## src/rtl/lcd_rom_arbiter.sv

```systemverilog
// rtl/lcd_rom_arbiter.sv - display-priority picture ROM arbiter with gap-gated background reads (optional LCD_ROM_ARB_STATS_EN read counters)
module lcd_rom_arbiter #(
  parameter int ADDR_W       = 16,
  parameter int DATA_W       = 24,
  parameter int ROM_LATENCY  = 1,
  parameter int BG_GAP       = 2,
  parameter int STARVE_LIMIT = 1024
) (
  input  logic              lcd_pclk,
  input  logic              rst_n,
  input  logic              frame_start,
  input  logic              disp_req,
  input  logic [ADDR_W-1:0] disp_addr,
  input  logic              bg_req,
  input  logic [ADDR_W-1:0] bg_addr,
  output logic              bg_gnt,
  output logic              rom_en,
  output logic [ADDR_W-1:0] rom_addr,
  input  logic [DATA_W-1:0] rom_rd_data,
  output logic [DATA_W-1:0] rd_data,
  output logic              disp_rd_valid,
  output logic              bg_rd_valid,
  output logic [1:0]        arb_state,
  output logic              bg_starve
`ifdef LCD_ROM_ARB_STATS_EN
  ,
  output logic [17:0]       disp_rd_cnt,
  output logic [17:0]       bg_rd_cnt
`endif
);

  localparam logic [1:0] ST_IDLE = 2'd0;
  localparam logic [1:0] ST_DISP = 2'd1;
  localparam logic [1:0] ST_GAP  = 2'd2;
  localparam logic [1:0] ST_BG   = 2'd3;

  localparam logic [7:0]  GAP8    = 8'(BG_GAP);
  localparam logic [15:0] LIMIT16 = 16'(STARVE_LIMIT);

  logic [7:0]             r_idle_cnt;
  logic [15:0]            r_wait_cnt;
  logic [15:0]            w_wait_nxt;
  logic                   w_starve_set;
  logic [1:0]             r_state;
  logic [1:0]             w_state_nxt;
  logic                   r_starve;
  logic [ROM_LATENCY-1:0] r_disp_tag;
  logic [ROM_LATENCY-1:0] r_bg_tag;

  // Display always wins; bg only after BG_GAP idle display cycles
  assign bg_gnt   = !disp_req && bg_req && (r_idle_cnt >= GAP8);
  assign rom_en   = disp_req | bg_gnt;
  assign rom_addr = disp_req ? disp_addr : bg_addr;
  assign rd_data  = rom_rd_data;

  assign disp_rd_valid = r_disp_tag[ROM_LATENCY-1];
  assign bg_rd_valid   = r_bg_tag[ROM_LATENCY-1];
  assign arb_state     = r_state;
  assign bg_starve     = r_starve;

  // Count display-idle cycles, saturating at the guard interval
  always_ff @(posedge lcd_pclk or negedge rst_n) begin
    if (!rst_n) begin
      r_idle_cnt <= 8'd0;
    end else if (disp_req) begin
      r_idle_cnt <= 8'd0;
    end else if (r_idle_cnt < GAP8) begin
      r_idle_cnt <= r_idle_cnt + 8'd1;
    end
  end

  // Next bg wait count and the cycle it first reaches the starvation limit
  always_comb begin
    w_wait_nxt = r_wait_cnt;
    if (!bg_req || bg_gnt) begin
      w_wait_nxt = 16'd0;
    end else if (r_wait_cnt != 16'hFFFF) begin
      w_wait_nxt = r_wait_cnt + 16'd1;
    end
    w_starve_set = (w_wait_nxt == LIMIT16) && (r_wait_cnt != LIMIT16);
  end

  // Register the bg wait counter
  always_ff @(posedge lcd_pclk or negedge rst_n) begin
    if (!rst_n) begin
      r_wait_cnt <= 16'd0;
    end else begin
      r_wait_cnt <= w_wait_nxt;
    end
  end

  // Sticky starvation flag; a new set beats a same-cycle frame_start clear
  always_ff @(posedge lcd_pclk or negedge rst_n) begin
    if (!rst_n) begin
      r_starve <= 1'b0;
    end else if (w_starve_set) begin
      r_starve <= 1'b1;
    end else if (frame_start) begin
      r_starve <= 1'b0;
    end
  end

  // Classify this cycle's decision: DISP > BG > GAP > IDLE
  always_comb begin
    w_state_nxt = ST_IDLE;
    if (disp_req) begin
      w_state_nxt = ST_DISP;
    end else if (bg_gnt) begin
      w_state_nxt = ST_BG;
    end else if (bg_req) begin
      w_state_nxt = ST_GAP;
    end
  end

  // Register the arbitration state
  always_ff @(posedge lcd_pclk or negedge rst_n) begin
    if (!rst_n) begin
      r_state <= ST_IDLE;
    end else begin
      r_state <= w_state_nxt;
    end
  end

  // Owner tags travel alongside the ROM read so data returns labelled
  generate
    if (ROM_LATENCY == 1) begin : g_tag1
      // Single-stage owner tag
      always_ff @(posedge lcd_pclk or negedge rst_n) begin
        if (!rst_n) begin
          r_disp_tag <= '0;
          r_bg_tag   <= '0;
        end else begin
          r_disp_tag <= disp_req;
          r_bg_tag   <= bg_gnt;
        end
      end
    end else begin : g_tagn
      // Multi-stage owner tag shift register
      always_ff @(posedge lcd_pclk or negedge rst_n) begin
        if (!rst_n) begin
          r_disp_tag <= '0;
          r_bg_tag   <= '0;
        end else begin
          r_disp_tag <= {r_disp_tag[ROM_LATENCY-2:0], disp_req};
          r_bg_tag   <= {r_bg_tag[ROM_LATENCY-2:0], bg_gnt};
        end
      end
    end
  endgenerate

`ifdef LCD_ROM_ARB_STATS_EN
  logic [17:0] r_disp_rd_cnt;
  logic [17:0] r_bg_rd_cnt;

  assign disp_rd_cnt = r_disp_rd_cnt;
  assign bg_rd_cnt   = r_bg_rd_cnt;

  // Per-frame issued-read counters; frame_start restarts with this cycle's read
  always_ff @(posedge lcd_pclk or negedge rst_n) begin
    if (!rst_n) begin
      r_disp_rd_cnt <= 18'd0;
      r_bg_rd_cnt   <= 18'd0;
    end else if (frame_start) begin
      r_disp_rd_cnt <= {17'd0, disp_req};
      r_bg_rd_cnt   <= {17'd0, bg_gnt};
    end else begin
      if (disp_req && (r_disp_rd_cnt != 18'h3FFFF)) begin
        r_disp_rd_cnt <= r_disp_rd_cnt + 18'd1;
      end
      if (bg_gnt && (r_bg_rd_cnt != 18'h3FFFF)) begin
        r_bg_rd_cnt <= r_bg_rd_cnt + 18'd1;
      end
    end
  end
`endif

endmodule

```

## config.mk

```make
export PLATFORM = asap7
export DESIGN_NAME = lcd_rom_arbiter
export DESIGN_NICKNAME = d
export VERILOG_FILES = /design/src/rtl/lcd_rom_arbiter.sv
export SDC_FILE = /design/constraint.sdc
export NUM_CORES = 1
export LEC_CHECK = 0
export BUFFER_PORTS_ARGS = -buffer_cell BUFx2_ASAP7_75t_R
export CAP_MARGIN = 20
export CORE_AREA = 3 3 10.5 10.7
export CORNER = BC
export CTS_BUF_LIST = BUFx4_ASAP7_75t_R
export DETAILED_ROUTE_END_ITERATION = 10
export DIE_AREA = 0 0 13.5 13.7
export GPL_TIMING_DRIVEN = 1
export PLACE_DENSITY = 0.8
export RECOVER_POWER = 50
export SYNTH_ARGS = -nofsm -noshare
export SYNTH_HDL_FRONTEND = slang
export SYNTH_SLANG_ARGS = --single-unit
```

## constraint.sdc

```tcl
# times in ps, capacitances in fF
create_clock -name lcd_pclk -period 330 [get_ports lcd_pclk]
set_clock_uncertainty 20 [all_clocks]
set_input_delay 33 -clock lcd_pclk [delete_from_list [all_inputs] [get_ports lcd_pclk]]
set_output_delay 33 -clock lcd_pclk [all_outputs]
set_load 5 [all_outputs]
```

## asap7_excerpts/config.mk

```make
# Excerpt of asap7/config.mk
# A value set with ?= is a default, which the design's own settings replace.
export DONT_USE_CELLS          = *x1p*_ASAP7* *xp*_ASAP7*
export DONT_USE_CELLS          += SDF* ICG*
export IO_PLACER_H             ?= M4
export IO_PLACER_V             ?= M5
export MIN_ROUTING_LAYER       ?= M2
export MIN_CLK_ROUTING_LAYER   ?= M4
export MAX_ROUTING_LAYER       ?= M7
```

## asap7_excerpts/tech.lef

```lef
# Excerpt of asap7/lef/asap7_tech_1x_201209.lef
LAYER M1
  TYPE ROUTING ;
  DIRECTION VERTICAL ;
  PITCH 0.036 ;
  WIDTH 0.018 ;
END M1
LAYER M2
  TYPE ROUTING ;
  DIRECTION HORIZONTAL ;
  WIDTH 0.018 ;
  PITCH 0.045 0.036 ;
END M2
LAYER M3
  TYPE ROUTING ;
  DIRECTION VERTICAL ;
  PITCH 0.036 ;
  WIDTH 0.018 ;
END M3
LAYER M4
  TYPE ROUTING ;
  DIRECTION HORIZONTAL ;
  PITCH 0.048 ;
  WIDTH 0.024 ;
END M4
LAYER M5
  TYPE ROUTING ;
  DIRECTION VERTICAL ;
  PITCH 0.048 ;
  WIDTH 0.024 ;
END M5
LAYER M6
  TYPE ROUTING ;
  DIRECTION HORIZONTAL ;
  PITCH 0.064 ;
  WIDTH 0.032 ;
END M6
LAYER M7
  TYPE ROUTING ;
  DIRECTION VERTICAL ;
  PITCH 0.064 ;
  WIDTH 0.032 ;
  TYPE ROUTING ;
  DIRECTION VERTICAL ;
END M7
# Excerpt of asap7/lef/asap7sc7p5t_28_R_1x_220121a.lef
SITE asap7sc7p5t
  CLASS CORE ;
  SIZE 0.054 BY 0.270 ;
END asap7sc7p5t
```

## asap7_excerpts/setRC.tcl

```tcl
# Excerpt of asap7/setRC.tcl
# Resistance in kohm and capacitance in fF, per um of wire. Final timing uses extracted values instead.
set_layer_rc -layer M2 -resistance 4.62311E-02 -capacitance 1.84542E-01
set_layer_rc -layer M3 -resistance 3.63251E-02 -capacitance 1.53955E-01
set_layer_rc -layer M4 -resistance 2.03083E-02 -capacitance 1.89434E-01
set_layer_rc -layer M5 -resistance 1.93005E-02 -capacitance 1.71593E-01
set_layer_rc -layer M6 -resistance 1.18619E-02 -capacitance 1.76146E-01
set_layer_rc -layer M7 -resistance 1.25311E-02 -capacitance 1.47030E-01
set_wire_rc -signal -resistance 3.23151E-02 -capacitance 1.73323E-01
set_wire_rc -clock -resistance 5.13971E-02 -capacitance 1.44549E-01
```

## asap7_excerpts/cells.lib

```liberty
/* An excerpt, not the whole library; the values are those that the flow read. It holds, for a
   selection of cell families, the type with the most instances after synthesis of run 1. It also
   covers part of the worst setup path after layout of run 1. Delay tables are given for some arcs
   of that path. Further tables are examples, with their first few index points only. All files have
   the units and conditions of the first. Everything else is left out. */
/* asap7/lib/NLDM/asap7sc7p5t_AO_RVT_FF_nldm_211120.lib.gz */
library (asap7sc7p5t_AO_RVT_FF_nldm_211120) {
  delay_model : table_lookup;
  capacitive_load_unit (1,ff);
  leakage_power_unit : "1pW";
  time_unit : "1ps";
  voltage_unit : "1V";
  nom_temperature : 0;
  nom_voltage : 0.77;
  operating_conditions (PVT_0P77V_0C) {
    process : 1;
    temperature : 0;
    voltage : 0.77;
  }
  cell (AO21x1_ASAP7_75t_R) {
    area : 0.08748;
    leakage_power () {
      value : 82.0151;
    }
    pin (Y) {
      direction : output;
      function : "(A1 * A2) + (B)";
      max_capacitance : 46.08;
    }
    pin (A1) {
      direction : input;
      capacitance : 0.620008;
    }
    pin (A2) {
      direction : input;
      capacitance : 0.634173;
    }
    pin (B) {
      direction : input;
      capacitance : 0.634463;
    }
  }
}
/* asap7/lib/NLDM/asap7sc7p5t_INVBUF_RVT_FF_nldm_220122.lib.gz */
library (asap7sc7p5t_INVBUF_RVT_FF_nldm_211120) {
  cell (BUFx2_ASAP7_75t_R) {
    area : 0.0729;
    leakage_power () {
      value : 86.9786;
    }
    pin (Y) {
      direction : output;
      function : "A";
      max_capacitance : 92.16;
    }
    pin (A) {
      direction : input;
      capacitance : 0.577042;
    }
  }
}
/* asap7/lib/NLDM/asap7sc7p5t_OA_RVT_FF_nldm_211120.lib.gz */
library (asap7sc7p5t_OA_RVT_FF_nldm_211120) {
  cell (OA21x2_ASAP7_75t_R) {
    area : 0.10206;
    leakage_power () {
      value : 118.393;
    }
    pin (Y) {
      direction : output;
      function : "(A1 * B) + (A2 * B)";
      max_capacitance : 92.16;
    }
    pin (A1) {
      direction : input;
      capacitance : 0.618357;
    }
    pin (A2) {
      direction : input;
      capacitance : 0.64849;
    }
    pin (B) {
      direction : input;
      capacitance : 0.636321;
    }
  }
}
/* asap7/lib/NLDM/asap7sc7p5t_SIMPLE_RVT_FF_nldm_211120.lib.gz */
library (asap7sc7p5t_SIMPLE_RVT_FF_nldm_250407) {
  lu_table_template (delay_template_7x7) {
    variable_1 : input_net_transition;
    variable_2 : total_output_net_capacitance;
  }
  cell (AND2x2_ASAP7_75t_R) {
    area : 0.08748;
    cell_leakage_power : 91.3895;
    leakage_power () {
      value : 91.3895;
    }
    pin (Y) {
      direction : output;
      function : "(A * B)";
      max_capacitance : 92.16;
    }
    pin (A) {
      direction : input;
      capacitance : 0.565527;
    }
    pin (B) {
      direction : input;
      capacitance : 0.577011;
    }
  }
  cell (OR4x2_ASAP7_75t_R) {
    area : 0.11664;
    pin (Y) {
      direction : output;
      function : "(A) + (B) + (C) + (D)";
      max_capacitance : 92.16;
      timing () {
        related_pin : "D";
        timing_sense : positive_unate;
        timing_type : combinational;
        cell_fall (delay_template_7x7) {
          index_1 ("5, 10, 20, 40, 80, 160, 320");
          index_2 ("1.44, 2.88, 5.76, 11.52, 23.04, 46.08, 92.16");
          values ( \
            "31.6042, 34.883, 40.1276, 48.715, 63.5289, 91.0191, 144.699", \
            "32.4115, 35.6892, 40.9294, 49.5161, 64.3388, 91.8198, 145.517", \
            "33.878, 37.1541, 42.398, 50.9912, 65.8296, 93.2851, 147.001", \
            "36.5125, 39.7872, 45.0362, 53.6431, 68.4778, 95.9595, 149.639", \
            "40.348, 43.728, 49.1391, 57.9138, 72.9152, 100.441, 154.157", \
            "46.912, 50.4229, 55.989, 64.9699, 80.2001, 108.002, 161.838", \
            "59.0881, 62.8772, 68.7907, 78.2543, 93.878, 121.819, 175.719" \
          );
        }
      }
    }
    pin (A) {
      direction : input;
      capacitance : 0.656953;
    }
    pin (B) {
      direction : input;
      capacitance : 0.61397;
    }
    pin (C) {
      direction : input;
      capacitance : 0.611683;
    }
    pin (D) {
      direction : input;
      capacitance : 0.629715;
    }
  }
}
/* asap7/lib/NLDM/asap7sc7p5t_SEQ_RVT_FF_nldm_220123.lib */
library (asap7sc7p5t_SEQ_RVT_FF_nldm_220123) {
  lu_table_template (delay_template_7x7) {
    variable_1 : input_net_transition;
    variable_2 : total_output_net_capacitance;
  }
  power_lut_template (passive_power_template_7x1) {
    variable_1 : input_transition_time;
  }
  cell (DFFASRHQNx1_ASAP7_75t_R) {
    area : 0.37908;
    leakage_power () {
      value : 190.671;
    }
    pin (QN) {
      direction : output;
      function : "IQN";
      max_capacitance : 46.08;
      timing () {
        related_pin : "CLK";
        timing_sense : non_unate;
        timing_type : rising_edge;
        cell_fall (delay_template_7x7) {
          index_1 ("5, 10, 20, 40, 80, 160, 320");
          index_2 ("0.72, 1.44, 2.88, 5.76, 11.52, 23.04, 46.08");
          values ( \
            "36.5224, 40.4407, 46.7566, 56.3899, 71.9257, 99.6584, 153.253", \
            "38.0546, 41.9779, 48.2945, 57.9249, 73.4601, 101.169, 154.744", \
            "40.8568, 44.7739, 51.0991, 60.73, 76.2625, 103.966, 157.508", \
            "45.0069, 48.9207, 55.2367, 64.8754, 80.4174, 108.155, 161.747", \
            "50.5199, 54.4289, 60.7485, 70.3828, 85.9414, 113.695, 167.257", \
            "57.7569, 61.6462, 67.9493, 77.5765, 93.1119, 120.851, 174.49", \
            "66.8251, 70.6945, 76.9778, 86.5942, 102.135, 129.85, 183.41" \
          );
        }
      }
    }
    pin (CLK) {
      direction : input;
      capacitance : 0.503152;
      internal_power () {
        when : "(!D * !RESETN * !SETN * !QN)";
        rise_power (passive_power_template_7x1) {
          index_1 ("5, 10, 20");
          values ( \
            "0.3345, 0.32966, 0.324972" \
          );
        }
      }
    }
    pin (D) {
      direction : input;
      capacitance : 0.623429;
    }
    pin (RESETN) {
      direction : input;
      capacitance : 0.802909;
    }
    pin (SETN) {
      direction : input;
      capacitance : 1.16446;
    }
    ff (IQN,IQNN) {
      clear : "!SETN";
      clocked_on : "CLK";
      next_state : "!D";
      preset : "!RESETN";
    }
  }
}
```

# [Cells and area after synthesis of run 1, for the excerpt's cell types]
[synth_cell_usage] lib_cell="DFFASRHQNx1" n=29 area_um2=10.993
[synth_cell_usage] lib_cell="BUFx2" n=28 area_um2=2.041
[synth_cell_usage] lib_cell="AND2x2" n=23 area_um2=2.012
[synth_cell_usage] lib_cell="AO21x1" n=20 area_um2=1.750
[synth_cell_usage] lib_cell="OA21x2" n=17 area_um2=1.735
[synth_cell_usage] lib_cell="OR4x2" n=4 area_um2=0.467
[synth_cell_usage] lib_cell="types not in the excerpt (23)" n=71 area_um2=7.217
[synth_cell_usage] lib_cell="all cells" n=192 area_um2=26.215

# [Cell delays on the worst setup path of the routed design of run 1]
# Loads are pin plus wire capacitance. Wire resistance can move a delay away from a plain table lookup.
[layout_path_start] path_type="register to register" launch_clock_arrival_ps=39.8
[layout_path_arcs] lib_cell="DFFASRHQNx1" pins="CLK to QN" edge_in_out="rise to fall" input_wire_delay_ps=0.0 in_slew_ps=14.4 load_fF=6.34 cell_delay_ps=60.5
[layout_path_arcs] lib_cell="OR4x2" pins="D to Y" edge_in_out="fall to fall" input_wire_delay_ps=0.6 in_slew_ps=44.7 load_fF=3.29 cell_delay_ps=40.9
[layout_path_arcs] lib_cell="OR2x4" pins="A to Y" edge_in_out="fall to fall" input_wire_delay_ps=0.3 in_slew_ps=17.5 load_fF=4.23 cell_delay_ps=27.5
[layout_path_arcs] lib_cell="XOR2x2" pins="B to Y" edge_in_out="fall to fall" input_wire_delay_ps=0.3 in_slew_ps=12.7 load_fF=1.59 cell_delay_ps=20.8
[layout_path_arcs] lib_cell="AO21x1" pins="A2 to Y" edge_in_out="fall to fall" input_wire_delay_ps=0.1 in_slew_ps=9.6 load_fF=0.65 cell_delay_ps=14.6
[layout_path_arcs] lib_cell="OR5x1" pins="E to Y" edge_in_out="fall to fall" input_wire_delay_ps=0.0 in_slew_ps=7.6 load_fF=1.95 cell_delay_ps=36.9
[layout_path_arcs] lib_cell="OR5x1" pins="D to Y" edge_in_out="fall to fall" input_wire_delay_ps=0.1 in_slew_ps=18.3 load_fF=1.12 cell_delay_ps=35.1
[layout_path_arcs] lib_cell="OAI21x1" pins="A2 to Y" edge_in_out="fall to rise" input_wire_delay_ps=0.0 in_slew_ps=13.6 load_fF=0.76 cell_delay_ps=9.5
[layout_path_end] arrival_ps=287.1 t_required_ps=335.8 slack_ps=48.7

==> impl_metrics.toml, run 1 <==
[placement]
place_ws_ps = 52.8
dpl.cell_count = 303
gp_congestion = 0.520
place_area_sq_um = 31.0
portBuffers = 59
hpwl_microns = 570

[floorplan]
initial_core_util = 0.483
chipHeight_microns = 13.7
ios = 108
core_sq_um = 54.3
die_area_sq_um = 185
chipWidth_microns = 13.5
num_rows = 27

[drt]
drtIter0Drc = 34
vias = 1993
dr.pass1.iters = 3
drt-m2-wl_microns = 170
postRouteAntennaNets = 0
drc = 0
wl_m4_microns = 76
avgViaCountPerCell = 6.27
wl_per_cell_microns = 2.13
dr_wl_m3_microns = 257
wirelength_microns = 678

[critical_path]
max_stage_delay_ps = 60
crit_path_max_fanout = 8
cp_data_required_time_ps = 336
arrival_ps = 287
start_kind = "register"
criticalPathCategory = "reg2reg"
path_cells = "OR4x2, OR2x4, XOR2x2, AO21x1, OR5x1, OR5x1, OAI21x1"
cp-end-kind = "register"
crit_top_cell = "OR5x1"
slowest_stage = "DFFASRHQNx1"

[sta]
final.setup.tns_ps = 0
rsz0062_at_grt = "false"
holdWs_ps = 2.34
min_period_ps = 281
maxSlewHeadroom = 0.715
setup_violations = 0
timing.final.hold_violations = 0
slew_viol_final = 0
fmax_mhz = 3550
setup_ws_ps = 48.7
tightest_slew_ps = 91.1
post-route-period-util = 0.853

[yosys]
synth_seq_area_share = 0.419
yosys.cell_types.count = 29
netlist_instances = 192
syn_area_sq_um = 26.2
synth_warnings = 1
synth_top_area_share = 0.419
synth_area_leader_cell = "DFFASRHQNx1"
synth_area_leaders = "DFFASRHQNx1, BUFx2, AND2x2, AO21x1, OA21x2"
syn_area_per_cell_sq_um = 0.137
synth_seq_cells = 29

[finish]
final_cells = 318
final_area_sq_um = 32.2
drive_gt1_frac = 0.523
syn2layout_area_growth_pct = 22.9
nets = 324
post-route-util = 0.593
fillers = 291
antenna_cells = 0

[clock_tree]
cts-root-buf = "BUFx4"
clock_latency_ps = 40
numClockSinks = 29
htreeDepth = 2
cts_buffer_depth = 2
cts_resized = 0
numCtsBuffers = 5
tritoncts = "done"
clk_pin_slew_ps = 14

[pwr]
peakVddDrop_v = 0.00194
powerDensity_nw_per_um2 = 8180
total_power_mw = 0.264
p_leak_nw = 16.6

[global_route]
grt_overflow = 0
grt_pass1_wl_microns = 1010
grt_start_max_net_pins = 29
first_global_vias = 1900
gr-usage-all-layers = 0.0444

[outcome]
status = "completed"

[min_path]
hold_class = "in2reg"

[run]
max_cap_violations = 0
==> flip-flops by register name, summed over array words and instances (netlist names) <==
signal / cells
arb_state: 2
bg_rd_valid: 1
bg_starve: 1
disp_rd_valid: 1
r_idle_cnt: 8
r_wait_cnt: 16
==> cell families after synthesis <==
logic type / share of synthesized area
buffers and inverters: 0.111
AOI/OAI and AO/OA: 0.180
and+or+nand+nor: 0.234
xor gates and xnor gates: 0.0551
DFF: 0.419
other: 0.00167
==> placed cells by master (no fill, tap or decap), types with 2 or more instances in the layout <==
cell type | synthesis | routed
AND2x2 | 23 | 23
OR3x1 | 2 | 2
BUFx4 | 0 | 6
XOR2x2 | 6 | 6
OR4x2 | 4 | 4
BUFx2 | 28 | 66
OR4x1 | 4 | 4
OAI21x1 | 8 | 8
OR2x2 | 2 | 2
NOR2x1 | 11 | 11
TIEHIx1 | 1 | 29
OR5x1 | 3 | 3
XNOR2x2 | 3 | 3
INVx1 | 11 | 11
AO21x1 | 20 | 20
OR3x2 | 4 | 4
DFFASRHQNx1 | 29 | 29
INVx2 | 0 | 2
AND4x1 | 4 | 4
OA21x2 | 17 | 17
==> cells in the mapped netlist <==
cell and number:
AO21x1 20, BUFx6f 2, BUFx2 28, AND2x2 23, OR4x1 4, AND4x1 4
OR3x1 2, OR2x4 1, OR3x2 4, XNOR2x2 3, AOI21x1 1, DFFASRHQNx1 29
OR3x4 1, XOR2x2 6, BUFx3 1, NAND2x1 1, OR4x2 4, AND4x2 1
INVx1 11, OAI21x1 8, NOR2x1 11, AND5x1 1, OR5x1 3, OA21x2 17
OR2x2 2, TIEHIx1 1, AND3x2 1, AOI211x1 1, AND3x1 1
==> report_power, final <==
| part | internal, mW | switching (mW) | leakage (nW) |
|---|---|---|---|
| logic | 0.0400 | 0.0427 | 13.1 |
| registers | 0.0860 | 0.00546 | 2.98 |
| clock network | 0.0451 | 0.0444 | 0.522 |
| total | 0.171 | 0.0926 | 16.6 |
==> timing repair <==
action,4_1_cts,5_1_grt
hold buffers,7,0
hold endpoints to repair,36,0
endpoints found under the setup margin,0,0
setup buffers,0,0
==> final timing paths <==
| kind | startpoint | end | slack, ps | cells after the start |
|---|---|---|---|---|
| worst min register to register | r_idle_cnt[4] | r_idle_cnt[4] | 18 | 1 |
| max in group asynchronous | rst_n | r_idle_cnt[2] | 230 | 5 |
| worst max register to register | r_wait_cnt[0] | bg_starve | 49 | 7 |
| min in group asynchronous | rst_n | r_wait_cnt[5] | 10 | 4 |
| worst min-delay path | bg_req | arb_state[1] | 2 | 3 |
| worst max-delay path | r_wait_cnt[0] | bg_starve | 49 | 7 |
==> layer usage <==
metal | part of all wire | vias to the layer above | global-route usage
M7 | 0 | - | 0
M6 | 0 | 0 | 0.000667
M5 | 0.26 | 4 | 0.0677
M4 | 0.11 | 143 | 0.0194
M3 | 0.38 | 148 | 0.0699
M2 | 0.25 | 958 | 0.0676
M1 | - | 740 | -
==> cell type report <==
cell class / instances / area, sq um / area share
tie cells: 29 / 1.27 / 0.0394
flip-flops and latches: 29 / 11.0 / 0.341
inverters: 11 / 0.481 / 0.0149
well taps: 54 / 1.57 / 0.0489
multi-input cells: 120 / 12.3 / 0.381
clock buffers: 6 / 0.612 / 0.0190
repair buffers: 67 / 4.90 / 0.152
clock inverters: 2 / 0.117 / 0.00362
==> critical path, delay by kind of cell, from the launching register on <==
kind             cells  cell delay, ps
XOR/XNOR             1              21
flip-flops           1              60
AO/OA/AOI/OAI        2              24
AND/OR/NAND/NOR      4             140
No activity file was read; power rests on OpenSTA's default activity.
==> run 2: changes to the inputs <==
--- a/config.mk
+++ b/config.mk
@@ -12,8 +12,7 @@
 export CTS_BUF_LIST = BUFx4_ASAP7_75t_R
 export DETAILED_ROUTE_END_ITERATION = 10
 export DIE_AREA = 0 0 13.5 13.7
-export GPL_TIMING_DRIVEN = 1
-export PLACE_DENSITY = 0.8
+export PLACE_DENSITY = 0.82
 export RECOVER_POWER = 50
 export SYNTH_ARGS = -nofsm -noshare
 export SYNTH_HDL_FRONTEND = slang
==> impl_metrics.toml, run 2 (synthesized netlist as in run 1, its figures left out) <==
[outcome]
status = "completed"

[clock_tree]
clk_pin_slew_ps = 15
cts_resized = 0
numClockSinks = 29
htreeDepth = 2
numCtsBuffers = 5
cts-root-buf = "BUFx4"
cts_buffer_depth = 2
ctsHoldBuffers = 7
tritoncts = "done"
clock_latency_ps = 40
postCtsSetupBuffers = 0

[min_path]
holdPathEnd = "bg_starve"
hold_depth = 5
hold_class = "in2reg"
hold_start = "frame_start"

[finish]
layout_common_cells = "BUFx2, DFFASRHQNx1, TIEHIx1"
syn2layout_area_growth_pct = 22.9
final_common_cell = "BUFx2"
antenna_cells = 0
largest_register_ffs = 16
nets = 324
final_cells = 318
drive_gt1_frac = 0.523
top_register = "r_wait_cnt"

[drt]
drtIter0Drc = 50
drc = 0
postRouteAntennaNets = 0
wirelength_microns = 659
vias = 2000
dr.pass1.iters = 3
wl_per_cell_microns = 2.07
avgViaCountPerCell = 6.29

[sta]
holdWs_ps = 1.16
post-route-period-util = 0.854
setup_ws_ps = 48.2
tightest_slew_ps = 90.8
slew_viol_final = 0
rsz0062_at_grt = "false"
maxSlewHeadroom = 0.716
final.setup.tns_ps = 0
timing.final.hold_violations = 0
min_period_ps = 282
fmax_mhz = 3550
setup_violations = 0

[floorplan]
chipHeight_microns = 13.7
num_rows = 27
initial_core_util = 0.483
chipWidth_microns = 13.5
ios = 108
core_sq_um = 54.3
die_area_sq_um = 185

[global_route]
grt_pass1_wl_microns = 991
first_global_vias = 1812
grt_overflow = 0
gr-usage-all-layers = 0.0434
grt_start_max_net_pins = 29

[critical_path]
cp_data_required_time_ps = 336
r2r-end = "bg_starve"
arrival_ps = 288
reg2reg_slack_ps = 48
crit_path_max_fanout = 8
reg2reg_depth = 7
start_kind = "register"
cp-end-kind = "register"
criticalPathCategory = "reg2reg"
r2r_start = "r_wait_cnt[0]"

[placement]
dpl.cell_count = 303
portBuffers = 59
place_ws_ps = 52.2
gp_congestion = 0.523
hpwl_microns = 552

[run]
max_cap_violations = 0

[pwr]
peakVddDrop_v = 0.00221
p_leak_nw = 16.6
powerDensity_nw_per_um2 = 8180
## run 2: area by class of cell
type	instances	area, sq um
clock buffer	6	0.612
inverter	11	0.481
fill	310	22.1
tie	29	1.27
clock inverter	2	0.117
tap	54	1.57
multi-input combinational	120	12.3
sequential	29	11.0
timing repair buffer	67	4.90
## run 2: worst max-delay path by stage
| stage | from | to | slack [ps] |
|---|---|---|---|
| 4_1_cts | r_wait_cnt[0] | bg_starve | 50 |
| 2_1_floorplan | r_wait_cnt[1] | bg_starve | 61 |
| 3_5_place_dp | r_wait_cnt[0] | bg_starve | 52 |
| 6_report | r_wait_cnt[0] | bg_starve | 48 |
| 5_1_grt | r_wait_cnt[0] | bg_starve | 44 |
| 3_3_place_gp | r_wait_cnt[0] | bg_starve | 55 |
## run 2: metal layers
metal / routed length [microns] / GRT usage
M2: 168 / 0.0653
M3: 264 / 0.0717
M4: 70 / 0.0194
M5: 156 / 0.0620
M6: 0 / 0.00100
M7: 0 / 0
## run 2: power by group
group	leakage (nW)	switching [mW]	internal, mW	total, mW
sequential	2.98	0.00539	0.0859	0.0913
combinational	13.1	0.0424	0.0399	0.0823
clock	0.522	0.0448	0.0451	0.0899
total	16.6	0.0925	0.171	0.264
## run 2: metrics by stage
step           total power, mW  instance area (sq um)  utilization
3_3_place_gp             0.174                   31.0        0.570
2_1_floorplan            0.168                   27.4            -
3_5_place_dp             0.174                   31.0        0.570
4_1_cts                  0.266                   32.2        0.593
6_report                 0.264                   32.2        0.593
5_1_grt                  0.275                   32.2        0.593
## run 2: worst max-delay path, stage by stage, from the launching register on
cell,delay (ps)
DFFASRHQNx1,61
OR4x2,41
OR2x4,27
XOR2x2,21
AO21x1,15
OR5x1,37
OR5x1,36
OAI21x1,10
==> run 3: changes to the inputs <==
--- a/config.mk
+++ b/config.mk
@@ -14,6 +14,7 @@
 export DIE_AREA = 0 0 13.5 13.7
 export PLACE_DENSITY = 0.82
 export RECOVER_POWER = 50
+export REMOVE_ABC_BUFFERS = 1
 export SYNTH_ARGS = -nofsm -noshare
 export SYNTH_HDL_FRONTEND = slang
 export SYNTH_SLANG_ARGS = --single-unit
==> impl_metrics.toml, run 3 (synthesized netlist as in run 1, its figures left out) <==
[critical_path]
crit_top_cell = "OR5x1"
crit_path_max_fanout = 8
cp_top_family = "simple AND/OR/NAND/NOR gates"
criticalPathCategory = "reg2reg"
max_stage_delay_ps = 61
path_cells = "OR4x2, OR2x4, XOR2x2, AO21x1, OR5x1, OR5x1, OAI21x1"
slowest_stage = "DFFASRHQNx1"
path_buf_inv = 0
cp_data_required_time_ps = 337
arrival_ps = 288
start_kind = "register"
cp-end-kind = "register"

[drt]
vias = 2032
drc = 0
avgViaCountPerCell = 6.37
dr.pass1.iters = 4
postRouteAntennaNets = 0
wirelength_microns = 702
drtIter0Drc = 36
wl_per_cell_microns = 2.20

[finish]
drive_gt1_frac = 0.525
post-route-util = 0.594
fillers = 289
largest_register_ffs = 16
antenna_cells = 0
seqCellArea_sq_um = 11.0
nets = 325
top_register = "r_wait_cnt"
layout_common_cells = "BUFx2, DFFASRHQNx1, TIEHIx1"
final_area_sq_um = 32.3
final_cells = 319
final_common_cell = "BUFx2"
multi_input_area_sq_um = 12.3
syn2layout_area_growth_pct = 23.2

[clock_tree]
htreeDepth = 2
ctsHoldBuffers = 7
cts_resized = 0
cts-root-buf = "BUFx4"
clock_latency_ps = 41
cts_buffer_depth = 2
numClockSinks = 29
numCtsBuffers = 5
clk_pin_slew_ps = 15
postCtsSetupBuffers = 0
tritoncts = "done"

[sta]
maxSlewHeadroom = 0.707
final.setup.tns_ps = 0
min_period_ps = 281
timing.final.hold_violations = 0
holdWs_ps = 3.21
setup_violations = 0
tightest_slew_ps = 93.7
post-route-period-util = 0.852
fmax_mhz = 3560
setup_ws_ps = 48.9
rsz0062_at_grt = "false"
slew_viol_final = 0

[global_route]
grt_start_max_net_pins = 30
grt_pass1_wl_microns = 1060
first_global_vias = 1894
grt_overflow = 0
gr-usage-all-layers = 0.0461

[pwr]
p_leak_nw = 16.6
powerDensity_nw_per_um2 = 8190
total_power_mw = 0.264
peakVddDrop_v = 0.00253

[placement]
gp_congestion = 0.540
hpwl_microns = 564
portBuffers = 59
place_area_sq_um = 31.1
dpl.cell_count = 304
place_ws_ps = 51.9

[floorplan]
ios = 108
initial_core_util = 0.483
chipWidth_microns = 13.5
core_sq_um = 54.3
num_rows = 27
die_area_sq_um = 185
chipHeight_microns = 13.7

[run]
max_cap_violations = 0

[min_path]
hold_class = "in2reg"

[outcome]
status = "completed"
[run 3: path summary, 6_finish.rpt]
path                          startpoint             to  slack (ps)  depth (start not counted)
max                        r_wait_cnt[0]      bg_starve          49                          7
min                             disp_req  r_idle_cnt[6]           3                          3
max reg2reg                r_wait_cnt[0]      bg_starve          49                          7
min reg2reg                r_idle_cnt[4]  r_idle_cnt[4]          18                          1
max in group asynchronous          rst_n      bg_starve         262                          3
min in group asynchronous          rst_n  r_wait_cnt[8]           4                          3
[run 3: power by group]
part	leakage, nW	internal, mW	total, mW	switching [mW]
sequential	2.98	0.0859	0.0914	0.00553
clock	0.511	0.0400	0.0902	0.0502
combinational	13.1	0.0402	0.0829	0.0427
total	16.6	0.166	0.264	0.0984
[run 3: per-layer routing]
metal,GRT usage,vias up,routed length [microns]
M7,0,-,0
M6,0.0140,0,22
M5,0.0526,20,140
M4,0.0231,108,83
M3,0.0761,171,285
M2,0.0715,991,170
M1,-,742,-
[run 3: worst reg2reg max path, stage by stage, from the launching register on]
cell and delay, ps:
DFFASRHQNx1 61, OR4x2 41, OR2x4 28, XOR2x2 21
AO21x1 15, OR5x1 37, OR5x1 36, OAI21x1 10
[run 3: cell type report]
cell class	instances	share of cell area
clock buffers	5	0.0158
well taps	54	0.0488
tie cells	29	0.0393
repair buffers	68	0.154
inverters	11	0.0149
clock inverters	3	0.00632
flip-flops and latches	29	0.340
multi-input cells	120	0.380
